**src/rtl/instr_fetch.sv**
```systemverilog
`default_nettype none
// ============================================================================
//  Module   : instr_fetch
//  Purpose  : Sequential instruction fetch with a small decode buffer and
//             redirect/flush handling; one instruction per cycle sustained.
//  Revision : 1.0
// ============================================================================
module instr_fetch #(
  parameter logic [31:0] RESET_PC   = 32'h0000_0000,
  parameter int          FIFO_DEPTH = 2
) (
  input  logic        clk,
  input  logic        rst,
  output logic        imem_req,
  output logic [31:0] imem_addr,
  input  logic [31:0] imem_rdata,
  input  logic        redirect,
  input  logic [31:0] redirect_pc,
  output logic        dec_valid,
  output logic [31:0] dec_instr,
  output logic [31:0] dec_pc,
  input  logic        dec_ready
);

  localparam int PW = $clog2(FIFO_DEPTH);
  localparam int CW = PW + 1;
  localparam logic [CW:0]   c_depth   = (CW+1)'(FIFO_DEPTH);
  localparam logic [PW-1:0] c_ptr_one = PW'(1);

  logic [31:0]   r_pc;
  logic          r_inflight;
  logic [31:0]   r_inflight_pc;
  logic [PW-1:0] r_wr_ptr;
  logic [PW-1:0] r_rd_ptr;
  logic [CW-1:0] r_count;
  logic [31:0]   r_mem_instr [FIFO_DEPTH];
  logic [31:0]   r_mem_pc    [FIFO_DEPTH];

  logic          w_pop;
  logic          w_push;
  logic [CW:0]   w_occ;
  logic          w_unused_bits;

  assign w_unused_bits = ^redirect_pc[1:0];

  // Occupancy counts the in-flight slot so a response always has room.
  assign w_pop  = dec_valid & dec_ready;
  assign w_push = r_inflight & ~redirect;
  assign w_occ  = {1'b0, r_count} + (CW+1)'(r_inflight) - (CW+1)'(w_pop);

  assign imem_req  = ~rst & ~redirect & (w_occ < c_depth);
  assign imem_addr = r_pc;

  assign dec_valid = (r_count != '0);
  assign dec_instr = dec_valid ? r_mem_instr[r_rd_ptr] : 32'h0;
  assign dec_pc    = dec_valid ? r_mem_pc[r_rd_ptr]    : 32'h0;

  always_ff @(posedge clk) begin
    if (w_push) begin
      r_mem_instr[r_wr_ptr] <= imem_rdata;
      r_mem_pc[r_wr_ptr]    <= r_inflight_pc;
    end
  end

  always_ff @(posedge clk or posedge rst) begin
    if (rst) begin
      r_pc          <= RESET_PC;
      r_inflight    <= 1'b0;
      r_inflight_pc <= 32'h0;
      r_wr_ptr      <= '0;
      r_rd_ptr      <= '0;
      r_count       <= '0;
    end else if (redirect) begin
      // Redirect wins over pop, response write and request alike.
      r_pc       <= {redirect_pc[31:2], 2'b00};
      r_inflight <= 1'b0;
      r_wr_ptr   <= '0;
      r_rd_ptr   <= '0;
      r_count    <= '0;
    end else begin
      if (w_push) begin
        r_wr_ptr <= r_wr_ptr + c_ptr_one;
      end
      if (w_pop) begin
        r_rd_ptr <= r_rd_ptr + c_ptr_one;
      end
      r_count       <= r_count + CW'(w_push) - CW'(w_pop);
      r_inflight    <= imem_req;
      r_inflight_pc <= r_pc;
      if (imem_req) begin
        r_pc <= r_pc + 32'd4;
      end
    end
  end

endmodule
`default_nettype wire

```
**config.mk**
```make
export PLATFORM = asap7
export DESIGN_NAME = instr_fetch
export DESIGN_NICKNAME = d
export VERILOG_FILES = /design/src/rtl/instr_fetch.sv
export SDC_FILE = /design/constraint.sdc
export NUM_CORES = 1
export LEC_CHECK = 0
export CORE_MARGIN = 2
export CORE_UTILIZATION = 55
export CORNER = WC
export CTS_CLUSTER_DIAMETER = 20
export DETAILED_ROUTE_END_ITERATION = 10
export DONT_BUFFER_PORTS = 1
export PLACE_DENSITY = 0.76
export RECOVER_POWER = 50
export SYNTH_ARGS = -nofsm -noshare
export SYNTH_HDL_FRONTEND = slang
export SYNTH_SLANG_ARGS = --single-unit
```
**constraint.sdc**
```tcl
# times in ps, capacitances in fF
create_clock -name clk -period 440 [get_ports clk]
set_clock_uncertainty 15 [all_clocks]
set_input_delay 44 -clock clk [delete_from_list [all_inputs] [get_ports clk]]
set_output_delay 44 -clock clk [all_outputs]
set_load 5 [all_outputs]
```
### Yosys cells after proc, flatten, opt, wreduce, memory -nomap -nowiden

Memory sizes are Yosys's and may differ from the RTL's.
Cells that the tools add are included.

| word-level totals | value |
|---|---|
| register bits after elaboration | 69 |
| RAM bits | 128 |
| input port bits | 68 |
| output and inout bits | 98 |
| word-level logic and storage cells | 38 |
| memories kept | 2 |

Memories:

| name | words | bits a word | read ports | clocked after memory_dff | wr ports | RTL line | text |
|---|---|---|---|---|---|---|---|
| r_mem_instr | 2 | 32 | 1 | 0 | 1 | 36 | `logic [31:0] r_mem_instr [FIFO_DEPTH];` |
| r_mem_pc | 2 | 32 | 1 | 0 | 1 | 37 | `logic [31:0] r_mem_pc [FIFO_DEPTH];` |

| cells by class | value |
|---|---|
| add/subtract/negate cells | 7 |
| magnitude comparators | 1 |
| multiplexer cells | 12 |
| bitwise operators | 6 |
| reduce and logical (&&, ||, !) cells | 4 |

Operator list:

| cell | number |
|---|---|
| two-way mux 32 bit | 4 |
| adder 32 x 3 -> 32 bit (second input constant) | 1 |
| nonzero test 2 bit | 4 |
| two-way mux 1 bit | 7 |
| bitwise AND 1 bit | 4 |
| adder 2 x 1 -> 3 bit | 1 |
| < comparator 3 x 2 -> 1 bit (second input constant) | 1 |
| subtractor 3 x 1 -> 3 bit | 1 |
| adder 1 bit (second input constant) | 2 |
| adder 2 x 1 -> 2 bit | 1 |
| two-way mux 2 bit | 1 |
| NOT 1 bit | 2 |
| subtractor 2 x 1 -> 2 bit | 1 |

### Depth between registers and ports, before layout

Gate-level depths: netlist of the first run.

| logic depth | value |
|---|---|
| depth in word-level cells | 7 |
| depth in mapped cells | 6 |

### Worst setup path before layout of the first run

No wires, ideal clock.

| path | value |
|---|---|
| path kind | flip-flop to flip-flop |
| start point | reg r_pc[2] (netlist: imem_addr[2]) |
| end point | reg r_pc[31] (netlist: imem_addr[31]) |
| setup time | 34.0 ps |
| arrival time | 412.2 ps |
| data required time | 391.0 ps |
| setup slack | -21.2 ps |
| stages on the path, launching flop included | 6 |
| path buffers | 0 |
| clock period less this slack | 461.2 ps |
| path through | DFFASRHQNx1 > OR4x1 > OR4x1 > OR5x1 > XNOR2x1 > AO21x2 |

| on the way | value |
|---|---|
| cells in the longest elaborated chain, start to end | 3 |

RTL lines:

| item | RTL line | text |
|---|---|---|
| start, declared | 30 | `logic [31:0] r_pc;` |
| start signal, assigned | 75 | `r_pc <= {redirect_pc[31:2], 2'b00};` |
| start signal, assigned | 91 | `r_pc <= r_pc + 32'd4;` |
| adder 32 x 3 -> 32 bit | 91 |  |
| two-way mux 32 bit | 90 | `if (imem_req) begin` |
| two-way mux 32 bit | 73 | `end else if (redirect) begin` |

Every way passes these cells. The select of a mux whose other input is x is not followed.
A chain may end at the register's enable or synchronous reset.

### Final worst setup path of the first run

| path | value |
|---|---|
| start point | reg r_count[1] |
| end point | out dec_pc[21] |

| on the way | value |
|---|---|
| cells in the longest elaborated chain, start to end | 2 |

RTL lines:

| item | RTL line | text |
|---|---|---|
| start, declared | 35 | `logic [CW-1:0] r_count;` |
| start signal, assigned | 87 | `r_count <= r_count + CW'(w_push) - CW'(w_pop);` |
| nonzero test 2 bit | 54 | `assign dec_valid = (r_count != '0);` |
| two-way mux 32 bit | 56 | `assign dec_pc = dec_valid ? r_mem_pc[r_rd_ptr] : 32'h0;` |
| end, declared | 21 | `output logic [31:0] dec_pc,` |

Every way passes these cells.

==> results of run 1 <==
-- worst max path at each step --
| stage | slack [ps] | endpoint |
|---|---|---|
| floorplan | -21 | imem_addr[31]$_DFFE_PP0P_ |
| global placement | -12 | imem_addr[23]$_DFFE_PP0P_ |
| detailed placement | -15 | imem_addr[23]$_DFFE_PP0P_ |
| CTS | -39 | dec_pc[21] |
| global route | -59 | dec_pc[21] |
| finish | -41 | dec_pc[21] |
-- per-stage QoR --
| step | instance area [sq um] | setup slack (ps) | power, uW | hold slack (ps) | util (%) |
|---|---|---|---|---|---|
| detailed placement | 138.2 | -15.15 | 865.6 | 33.91 | 57.35 |
| global route | 168.5 | -58.78 | 1257 | 0.1307 | 69.90 |
| global placement | 138.2 | -11.85 | 860.9 | 34.16 | 57.35 |
| finish | 168.5 | -40.85 | 1221 | 3.817 | 69.90 |
| CTS | 166.1 | -38.62 | 1215 | -27.76 | 68.91 |
| floorplan | 138.8 | -20.92 | 846.5 | 41.72 | - |
-- layer usage --
layer	vias up	GRT usage [%]	share of wire (%)
M5	2	2.206	3.5
M3	734	18.47	49
M7	-	0	0
M4	120	4.157	13
M2	5340	20.31	35
M1	3856	-	-
M6	0	0	0
-- what timing repair did --
item | 4_1_cts | 5_1_grt
hold buffers | 241 | 20
pin swaps | 54 | 42
setup endpoints to repair | 79 | 137
gates cloned | 5 | 4
setup buffers | 18 | 7
hold endpoints to repair | 177 | 16
-- worst max-delay path: stages (launching register included) --
cell,delay [ps]
DFFASRHQNx1,100
BUFx3,42
NAND2x2,23
BUFx12f,36
BUFx12f,31
OA211x2,60
-- cell families (layout without fill, tap and decap cells) --
logic type	count (synthesis)	after routing
buf+inv	232	487
compound gates	263	263
flops	189	189
xor+xnor	22	22
other cells	2	69
simple gates	325	325
-- flip-flops by register name, summed over array words and instances (netlist names) --
signal and cells:
imem_addr 30, r_count 2, r_inflight 1, r_inflight_pc 30, r_mem_instr 64, r_mem_pc 60, r_rd_ptr 1, r_wr_ptr 1
-- where the power goes --
| group | internal (uW) | switching (uW) |
|---|---|---|
| clock network | 152 | 162 |
| registers | 523 | 52.8 |
| logic | 171 | 158 |
| total | 846 | 373 |
-- layout by cell type (no fill, tap or decap), drive strengths merged --
master     count
OA21          70
XOR2           1
TIEHI         65
BUF          374
AND4           2
OAI21          7
AOI211         1
OA211         62
OR2           14
AOI21         34
OR3           23
AO21          80
CKINVDC        4
OAI22          1
AO221          1
DFFHQN       124
DFFASRHQN     65
AO31           6
TIELO          4
INV          109
AND3           5
AO22           1
NAND2        125
NOR2          34
AND2          87
OR4           29
XNOR2         21
OR5            6
-- cell type report --
cell class              count  area (sq um)
clock buffers              19         3.660
clock inverters            13         2.289
fillers                  1070         72.55
inverters                 100         4.389
multi-input cells         610         61.29
flip-flops and latches    189         60.80
well taps                 114         3.324
tie cells                  69         3.018
repair buffers            355         29.68
==> impl_metrics.env, run 1 <==
export IMPL_num_rows=57
export IMPL_stdcell_count=1469
export IMPL_reg2reg_depth=7
export IMPL_crit_arrival_ps=422
export IMPL_hold_path_cell_count=4
export IMPL_hold_end="r_mem_pc[1][30]$_DFFE_PP_"
export IMPL_power_leakage_uw=1.970
export IMPL_m4_length_um=417
export IMPL_synthXorXnorAreaFrac_pct=2.694
export IMPL_period_minus_slack_ps=480.8
export IMPL_worst_ir_drop_vdd_mv=3.374
export IMPL_vias=10050
export IMPL_fin_setup_tns_ps=-2393
export IMPL_grt_usage_pct=9.236
export IMPL_final_max_slew_viol_count=0
export IMPL_synth_top_area_share_pct=26.62
export IMPL_cts_tree="done"
export IMPL_syn_inst=1033
export IMPL_synth_top_area_cell="DFFHQNx1"
export IMPL_tightest_slew_ps=240.7
export IMPL_fin_nets=1410
export IMPL_grt_max_degree=92
export IMPL_drtIter0Drc=272
export IMPL_violations="setup timing"
export IMPL_r2r_setup_slack_ps=-30
export IMPL_io_buffer_count=0
export IMPL_synth_common_cells="BUFx2, NAND2x1, DFFHQNx1"
export IMPL_place_congestion=0.5358
export IMPL_r2r_start="imem_addr[15]$_DFFE_PP0P_"
export IMPL_m2_length_um=1101
export IMPL_synth_flop_cell="DFFHQNx1"
export IMPL_wire_per_inst_um=2.166
export IMPL_cts_max_path_buffers=2
export IMPL_post_route_drc_count=0
export IMPL_cts_made_buffers=17
export IMPL_clockRootBuffer="BUFx4"
export IMPL_antennaDiodeCount=0
export IMPL_die_area_sq_um=388.7
export IMPL_wl_m3_um=1550
export IMPL_grt_pass1_vias=9011
export IMPL_cp_end_kind="primary output"
export IMPL_synthAdderAreaFrac_pct=0
export IMPL_synthSimpleGateAreaFrac_pct=21.39
export IMPL_gr_total_overflow=0
export IMPL_initial_core_util_pct=56.36
export IMPL_via_per_inst=6.843
export IMPL_clk_pin_slew_ps=29
export IMPL_routed_wl_um=3182
export IMPL_synth_compound_area_share_pct=20.74
export IMPL_drtPass1Iterations=4
export IMPL_dpl_hpwl_um=1942
export IMPL_max_slew_margin_pct=24.78
export IMPL_hp_class="in2reg"
export IMPL_ys_seq_area_share_pct=44.76
export IMPL_ys_warnings_count=1
export IMPL_yosysMostFrequentCell="BUFx2"
export IMPL_ys_ff_latch=189
export IMPL_rsz0062_at_grt="yes"
export IMPL_async_flop_share_pct=34.39
export IMPL_syn_area_sq_um=135.8
export IMPL_crit_type="reg2out"
export IMPL_drv_cap=0
export IMPL_clock_latency_ps=129
export IMPL_fin_crit_sh_pct=109.3
export IMPL_coreArea_sq_um=241.0
export IMPL_avgSynthCellArea_sq_um=0.1315
export IMPL_finalSetupViolCount=83
export IMPL_ios=166
export IMPL_yosys_top_cells_area="DFFHQNx1, DFFASRHQNx1, NAND2x1"
export IMPL_syn_to_final_growth_pct=24.01
export IMPL_worstHoldStart="redirect"
export IMPL_power_density_nw_per_um2=7246
export IMPL_fmax_ghz=2.080
export IMPL_rr_endpoint="imem_addr[29]$_DFFE_PP0P_"
export IMPL_drive_gt1_share_pct=47.75
export IMPL_outcome="finished, violations left"
export IMPL_worst_slack_ps=-40.85
export IMPL_die_width_um=19.72
export IMPL_yosysUniqueCellTypes=30
export IMPL_h_tree_depth=4
export IMPL_crit_start="r_count[1]$_DFF_PP0_"
export IMPL_crit_fanout=16
export IMPL_start_kind="flop"
export IMPL_grt_pass1_wl_um=4688
export IMPL_final_hold_violation_count=0
export IMPL_antenna_left=0
export IMPL_cts_sinks=189
export IMPL_dp_cells=1148
export IMPL_required_ps=381
export IMPL_chipHeight_um=19.72
export IMPL_synth_comb_area_leader="simple AND/OR/NAND/NOR gates"
Note: power is estimated with default switching activity, not from simulation.
==> inputs of run 2 (changes only) <==
--- a/config.mk
+++ b/config.mk
@@ -16,3 +16,4 @@
 export SYNTH_ARGS = -nofsm -noshare
 export SYNTH_HDL_FRONTEND = slang
 export SYNTH_SLANG_ARGS = --single-unit
+export TNS_END_PERCENT = 1
==> impl_metrics.env, run 2 (synthesis gave the netlist of run 1 again) <==
export IMPL_stdcell_count=1460
export IMPL_syn_to_final_growth_pct=22.28
export IMPL_num_rows=57
export IMPL_worst_slack_ps=-48.30
export IMPL_wire_per_inst_um=2.094
export IMPL_cts_made_buffers=17
export IMPL_outcome="finished, violations left"
export IMPL_clk_pin_slew_ps=29
export IMPL_rsz0062_at_grt="yes"
export IMPL_reg_largest_list="r_mem_instr: 64 flops, r_mem_pc: 60 flops"
export IMPL_antennaDiodeCount=0
export IMPL_grt_pass1_vias=8745
export IMPL_die_width_um=19.72
export IMPL_antenna_left=0
export IMPL_cts_max_path_buffers=2
export IMPL_max_slew_margin_pct=43.12
export IMPL_clockRootBuffer="BUFx4"
export IMPL_dp_slack_ps=-16.93
export IMPL_hp_class="in2reg"
export IMPL_post_route_drc_count=0
export IMPL_power_leakage_uw=1.872
export IMPL_initial_core_util_pct=56.36
export IMPL_final_max_slew_viol_count=0
export IMPL_fin_nets=1401
export IMPL_stdcell_area_sq_um=166.1
export IMPL_io_buffer_count=0
export IMPL_drive_gt1_share_pct=47.40
export IMPL_drtIter0Drc=247
export IMPL_start_kind="flop"
export IMPL_hold_path_cell_count=4
export IMPL_routed_wl_um=3057
export IMPL_tightest_slew_ps=182.0
export IMPL_fin_setup_tns_ps=-2438
export IMPL_path_delay_family="flip-flops"
export IMPL_grt_pass1_wl_um=4525
export IMPL_slowest_delay_ps=102
export IMPL_violations="setup timing"
export IMPL_drv_cap=0
export IMPL_worst_ir_drop_vdd_mv=3.491
export IMPL_final_hold_violation_count=0
export IMPL_top_register="r_mem_instr"
export IMPL_vias=9854
export IMPL_via_per_inst=6.749
export IMPL_crit_fanout=12
export IMPL_placedInstanceArea_sq_um=137.8
export IMPL_gr_total_overflow=0
export IMPL_path_cells="OA21x2 -> AOI21x1 -> BUFx6f -> NOR2x2 -> AND2x4"
export IMPL_die_area_sq_um=388.7
export IMPL_h_tree_depth=4
export IMPL_period_minus_slack_ps=488.3
export IMPL_clock_latency_ps=126
export IMPL_fmax_ghz=2.048
export IMPL_dp_cells=1143
export IMPL_ios=166
export IMPL_hold_slack_ps=6.148
export IMPL_finalSetupViolCount=82
export IMPL_crit_buf_inv=1
export IMPL_drtPass1Iterations=4
export IMPL_chipHeight_um=19.72
export IMPL_final_common_cell="BUFx2"
export IMPL_cts_sinks=189
export IMPL_crit_arrival_ps=429
export IMPL_largest_register_ffs=64
export IMPL_grt_max_degree=92
export IMPL_cts_tree="done"
export IMPL_required_ps=381
export IMPL_fin_crit_sh_pct=111.0
export IMPL_nFillCells=1128
export IMPL_final_cell_mix="BUFx2, NAND2x1, DFFHQNx1, INVx1, AND2x2"
export IMPL_cp_slowest_cell="DFFASRHQNx1"
export IMPL_grt_usage_pct=8.867
export IMPL_reg2reg_depth=6
export IMPL_crit_type="reg2out"
export IMPL_cp_depth=5
export IMPL_cp_end_kind="primary output"
export IMPL_dpl_hpwl_um=1925
export IMPL_power_density_nw_per_um2=7636
export IMPL_coreArea_sq_um=241.0
export IMPL_place_congestion=0.5309
==> run 2: changes by cell type in the layout (fill, tap and decap cells not counted), moves of 3 or more <==
cell	previous run	this run
BUFx2	304	318
BUFx6f	17	10
BUFx12f	10	0
BUFx24	0	3
BUFx3	19	11
BUFx5	1	6
INVx5	7	1
==> run 2: area by class of cell <==
cell class	instances	area, sq um	area share, %
multi-input combinational	610	61.24	36.86
sequential	189	60.80	36.60
timing repair buffer	346	26.80	16.13
clock buffer	24	5.118	3.081
inverter	100	4.418	2.660
tap	114	3.324	2.001
tie	69	3.018	1.817
clock inverter	8	1.400	0.8426
==> run 2: metrics by stage <==
| step | total power, uW | utilization [%] |
|---|---|---|
| after floorplan | 846.5 | - |
| after global placement | 860.7 | 57.18 |
| after detailed placement | 865.5 | 57.18 |
| final | 1268 | 68.92 |
| after CTS | 1260 | 67.31 |
| after global routing | 1305 | 68.92 |
==> run 2: path summary, 6_finish.rpt <==
| check | start | to | slack, ps |
|---|---|---|---|
| hold / removal | rst | imem_addr[3]$_DFFE_PP0P_ | 6 |
| setup reg to reg | imem_addr[2]$_DFFE_PP0P_ | imem_addr[14]$_DFFE_PP0P_ | -22 |
| max in group asynchronous | rst | r_rd_ptr$_DFFE_PP0P_ | 309 |
| min in group asynchronous | rst | imem_addr[3]$_DFFE_PP0P_ | 31 |
| hold reg to reg | r_mem_pc[0][27]$_DFFE_PP_ | r_mem_pc[0][27]$_DFFE_PP_ | 63 |
| setup / recovery | r_count[0]$_DFF_PP0_ | imem_req | -48 |
==> run 2: worst reg2reg max path: cells and delay by family, from the launching register on <==
family,cells,stage delay (ps)
buf+inv,1,43
xor+xnor,1,21
compound gates,1,34
simple gates,3,220
flops,1,95
==> run 2: repair_timing <==
item,CTS,global route
hold endpoints to repair,171,40
setup buffers,1,0
cloned,0,2
endpoints found under the setup margin,80,98
hold buffers,236,46
pin swaps,49,34
==> run 2: layer usage <==
metal,routed length [um],GRT usage (%),vias up,part of all wire [%]
M1,-,-,3836,-
M2,1082,19.95,5254,35
M3,1483,17.84,670,49
M4,394,3.497,94,13
M5,97,1.960,0,3.2
M6,0,0,0,0
M7,0,0,-,0
==> run 2: where the power goes <==
group	leakage [uW]	internal (uW)	switching, uW
combinational	1.21	178	160
sequential	0.541	523	52.7
clock	0.120	200	152
total	1.87	901	365
==> inputs of run 3 (changes only) <==
--- a/config.mk
+++ b/config.mk
@@ -13,6 +13,7 @@
 export DONT_BUFFER_PORTS = 1
 export PLACE_DENSITY = 0.76
 export RECOVER_POWER = 50
+export REMOVE_ABC_BUFFERS = 1
 export SYNTH_ARGS = -nofsm -noshare
 export SYNTH_HDL_FRONTEND = slang
 export SYNTH_SLANG_ARGS = --single-unit
==> impl_metrics.env, run 3 (synthesis gave the netlist of run 1 again) <==
export IMPL_grt_pass1_vias=8978
export IMPL_via_per_inst=6.853
export IMPL_cts_made_buffers=17
export IMPL_period_minus_slack_ps=493.5
export IMPL_power_leakage_uw=1.920
export IMPL_initial_core_util_pct=56.36
export IMPL_final_common_cell="BUFx2"
export IMPL_nFillCells=1097
export IMPL_final_max_slew_viol_count=49
export IMPL_worstHoldStart="redirect_pc[27]"
export IMPL_drive_gt1_share_pct=46.45
export IMPL_dpl_hpwl_um=1948
export IMPL_worst_ir_drop_vdd_mv=3.328
export IMPL_grt_pass1_wl_um=4694
export IMPL_wire_per_inst_um=2.156
export IMPL_drv_cap=0
export IMPL_syn_to_final_growth_pct=21.79
export IMPL_dp_cells=1152
export IMPL_hold_slack_ps=5.581
export IMPL_crit_arrival_ps=435
export IMPL_cts_sinks=189
export IMPL_crit_type="reg2out"
export IMPL_gr_total_overflow=0
export IMPL_hp_class="in2reg"
export IMPL_io_buffer_count=0
export IMPL_largest_register_ffs=64
export IMPL_outcome="finished, violations left"
export IMPL_num_rows=57
export IMPL_antennaDiodeCount=0
export IMPL_dp_slack_ps=-13.65
export IMPL_wl_m3_um=1529
export IMPL_grt_max_degree=82
export IMPL_violations="slew limit, setup timing"
export IMPL_fmax_ghz=2.026
export IMPL_antenna_left=0
export IMPL_start_kind="flop"
export IMPL_crit_fanout=5
export IMPL_clockRootBuffer="BUFx4"
export IMPL_ios=166
export IMPL_fin_util_pct=68.64
export IMPL_clk_pin_slew_ps=27
export IMPL_final_cell_mix="BUFx2, NAND2x1, DFFHQNx1, INVx1, AND2x2"
export IMPL_clock_latency_ps=126
export IMPL_worst_slack_ps=-53.54
export IMPL_reg_largest_list="r_mem_instr: 64 flops, r_mem_pc: 60 flops"
export IMPL_hold_end="imem_addr[27]$_DFFE_PP0P_"
export IMPL_rr_endpoint="imem_addr[5]$_DFFE_PP0P_"
export IMPL_post_route_drc_count=0
export IMPL_top_register="r_mem_instr"
export IMPL_slowest_delay_ps=100
export IMPL_rsz0062_at_grt="yes"
export IMPL_r2r_start="r_count[0]$_DFF_PP0_"
export IMPL_m2_length_um=1128
export IMPL_power_density_nw_per_um2=7532
export IMPL_place_congestion=0.5943
export IMPL_die_area_sq_um=388.7
export IMPL_die_width_um=19.72
export IMPL_cp_slowest_cell="DFFASRHQNx1"
export IMPL_grt_usage_pct=9.265
export IMPL_drtPass1Iterations=4
export IMPL_max_slew_margin_pct=-114.1
export IMPL_crit_buf_inv=2
export IMPL_h_tree_depth=4
export IMPL_reg2reg_depth=9
export IMPL_final_hold_violation_count=0
export IMPL_fin_nets=1379
export IMPL_path_delay_family="flip-flops"
export IMPL_fin_crit_sh_pct=112.2
export IMPL_path_cells="BUFx3 -> OA21x2 -> AOI21x1 -> BUFx6f -> NOR2x2 -> AND2x4"
export IMPL_finalSetupViolCount=84
export IMPL_tightest_slew_ps=685.0
export IMPL_placedInstanceArea_sq_um=138.7
export IMPL_routed_wl_um=3100
export IMPL_vias=9854
export IMPL_stdcell_count=1438
export IMPL_hold_path_cell_count=5
export IMPL_cp_end_kind="primary output"
export IMPL_required_ps=381
export IMPL_drtIter0Drc=287
export IMPL_cts_tree="done"
export IMPL_chipHeight_um=19.72
export IMPL_m4_length_um=348
export IMPL_cts_max_path_buffers=2
export IMPL_stdcell_area_sq_um=165.4
export IMPL_coreArea_sq_um=241.0
export IMPL_r2r_setup_slack_ps=-31
## run 3: metrics by stage
step / total power (uW) / TNS (ps)
2_1_floorplan: 833.6 / -81160
3_3_place_gp: 862.1 / -39.36
3_5_place_dp: 866.0 / -51.81
4_1_cts: 1239 / -3270
5_1_grt: 1282 / -4546
6_report: 1246 / -2969
## run 3: final cells by class
type | count | area (sq um) | area share [%]
Multi-Input combinational cell | 610 | 61.19 | 36.99
Sequential cell | 189 | 60.80 | 36.75
Timing Repair Buffer | 324 | 26.62 | 16.09
Clock buffer | 24 | 4.870 | 2.944
Inverter | 100 | 4.389 | 2.653
Tap cell | 114 | 3.324 | 2.009
Tie cell | 69 | 3.018 | 1.824
Clock inverter | 8 | 1.225 | 0.7403
## run 3: worst max path at each step
stage | to | cells past startpoint | slack (ps) | startpoint
after global routing | imem_req | 6 | -68 | r_count[0]$_DFF_PP0_
after detailed placement | imem_addr[31]$_DFFE_PP0P_ | 5 | -14 | imem_addr[13]$_DFFE_PP0P_
final | imem_req | 6 | -54 | r_count[0]$_DFF_PP0_
after CTS | dec_instr[19] | 4 | -56 | r_count[0]$_DFF_PP0_
after global placement | imem_addr[31]$_DFFE_PP0P_ | 5 | -13 | imem_addr[5]$_DFFE_PP0P_
after floorplan | dec_instr[0] | 1 | -488 | r_rd_ptr$_DFFE_PP0P_
## run 3: where the power goes
group | switching (uW) | total (uW) | internal, uW
combinational | 158 | 330 | 170
sequential | 51.9 | 576 | 524
clock | 150 | 340 | 190
total | 360 | 1250 | 884
## run 3: repair_timing
item                                    4_1_cts  5_1_grt
pin swaps                                    45       48
endpoints found under the setup margin       77      152
cloned                                        1        3
setup buffers                                 1        9
hold endpoints to repair                    178        5
hold buffers                                236        4
## run 3: routing by layer
layer,GRT usage (%),share of wire [%]
M2,20.73,36
M6,0,0
M3,19.09,49
M7,0.01457,0
M5,2.063,3.0
M4,3.167,11
## run 3: worst min-delay path, cell delays in order
cell	delay, ps
BUFx2	24
BUFx2	27
AND2x2	27
BUFx2	27
AO31x2	19
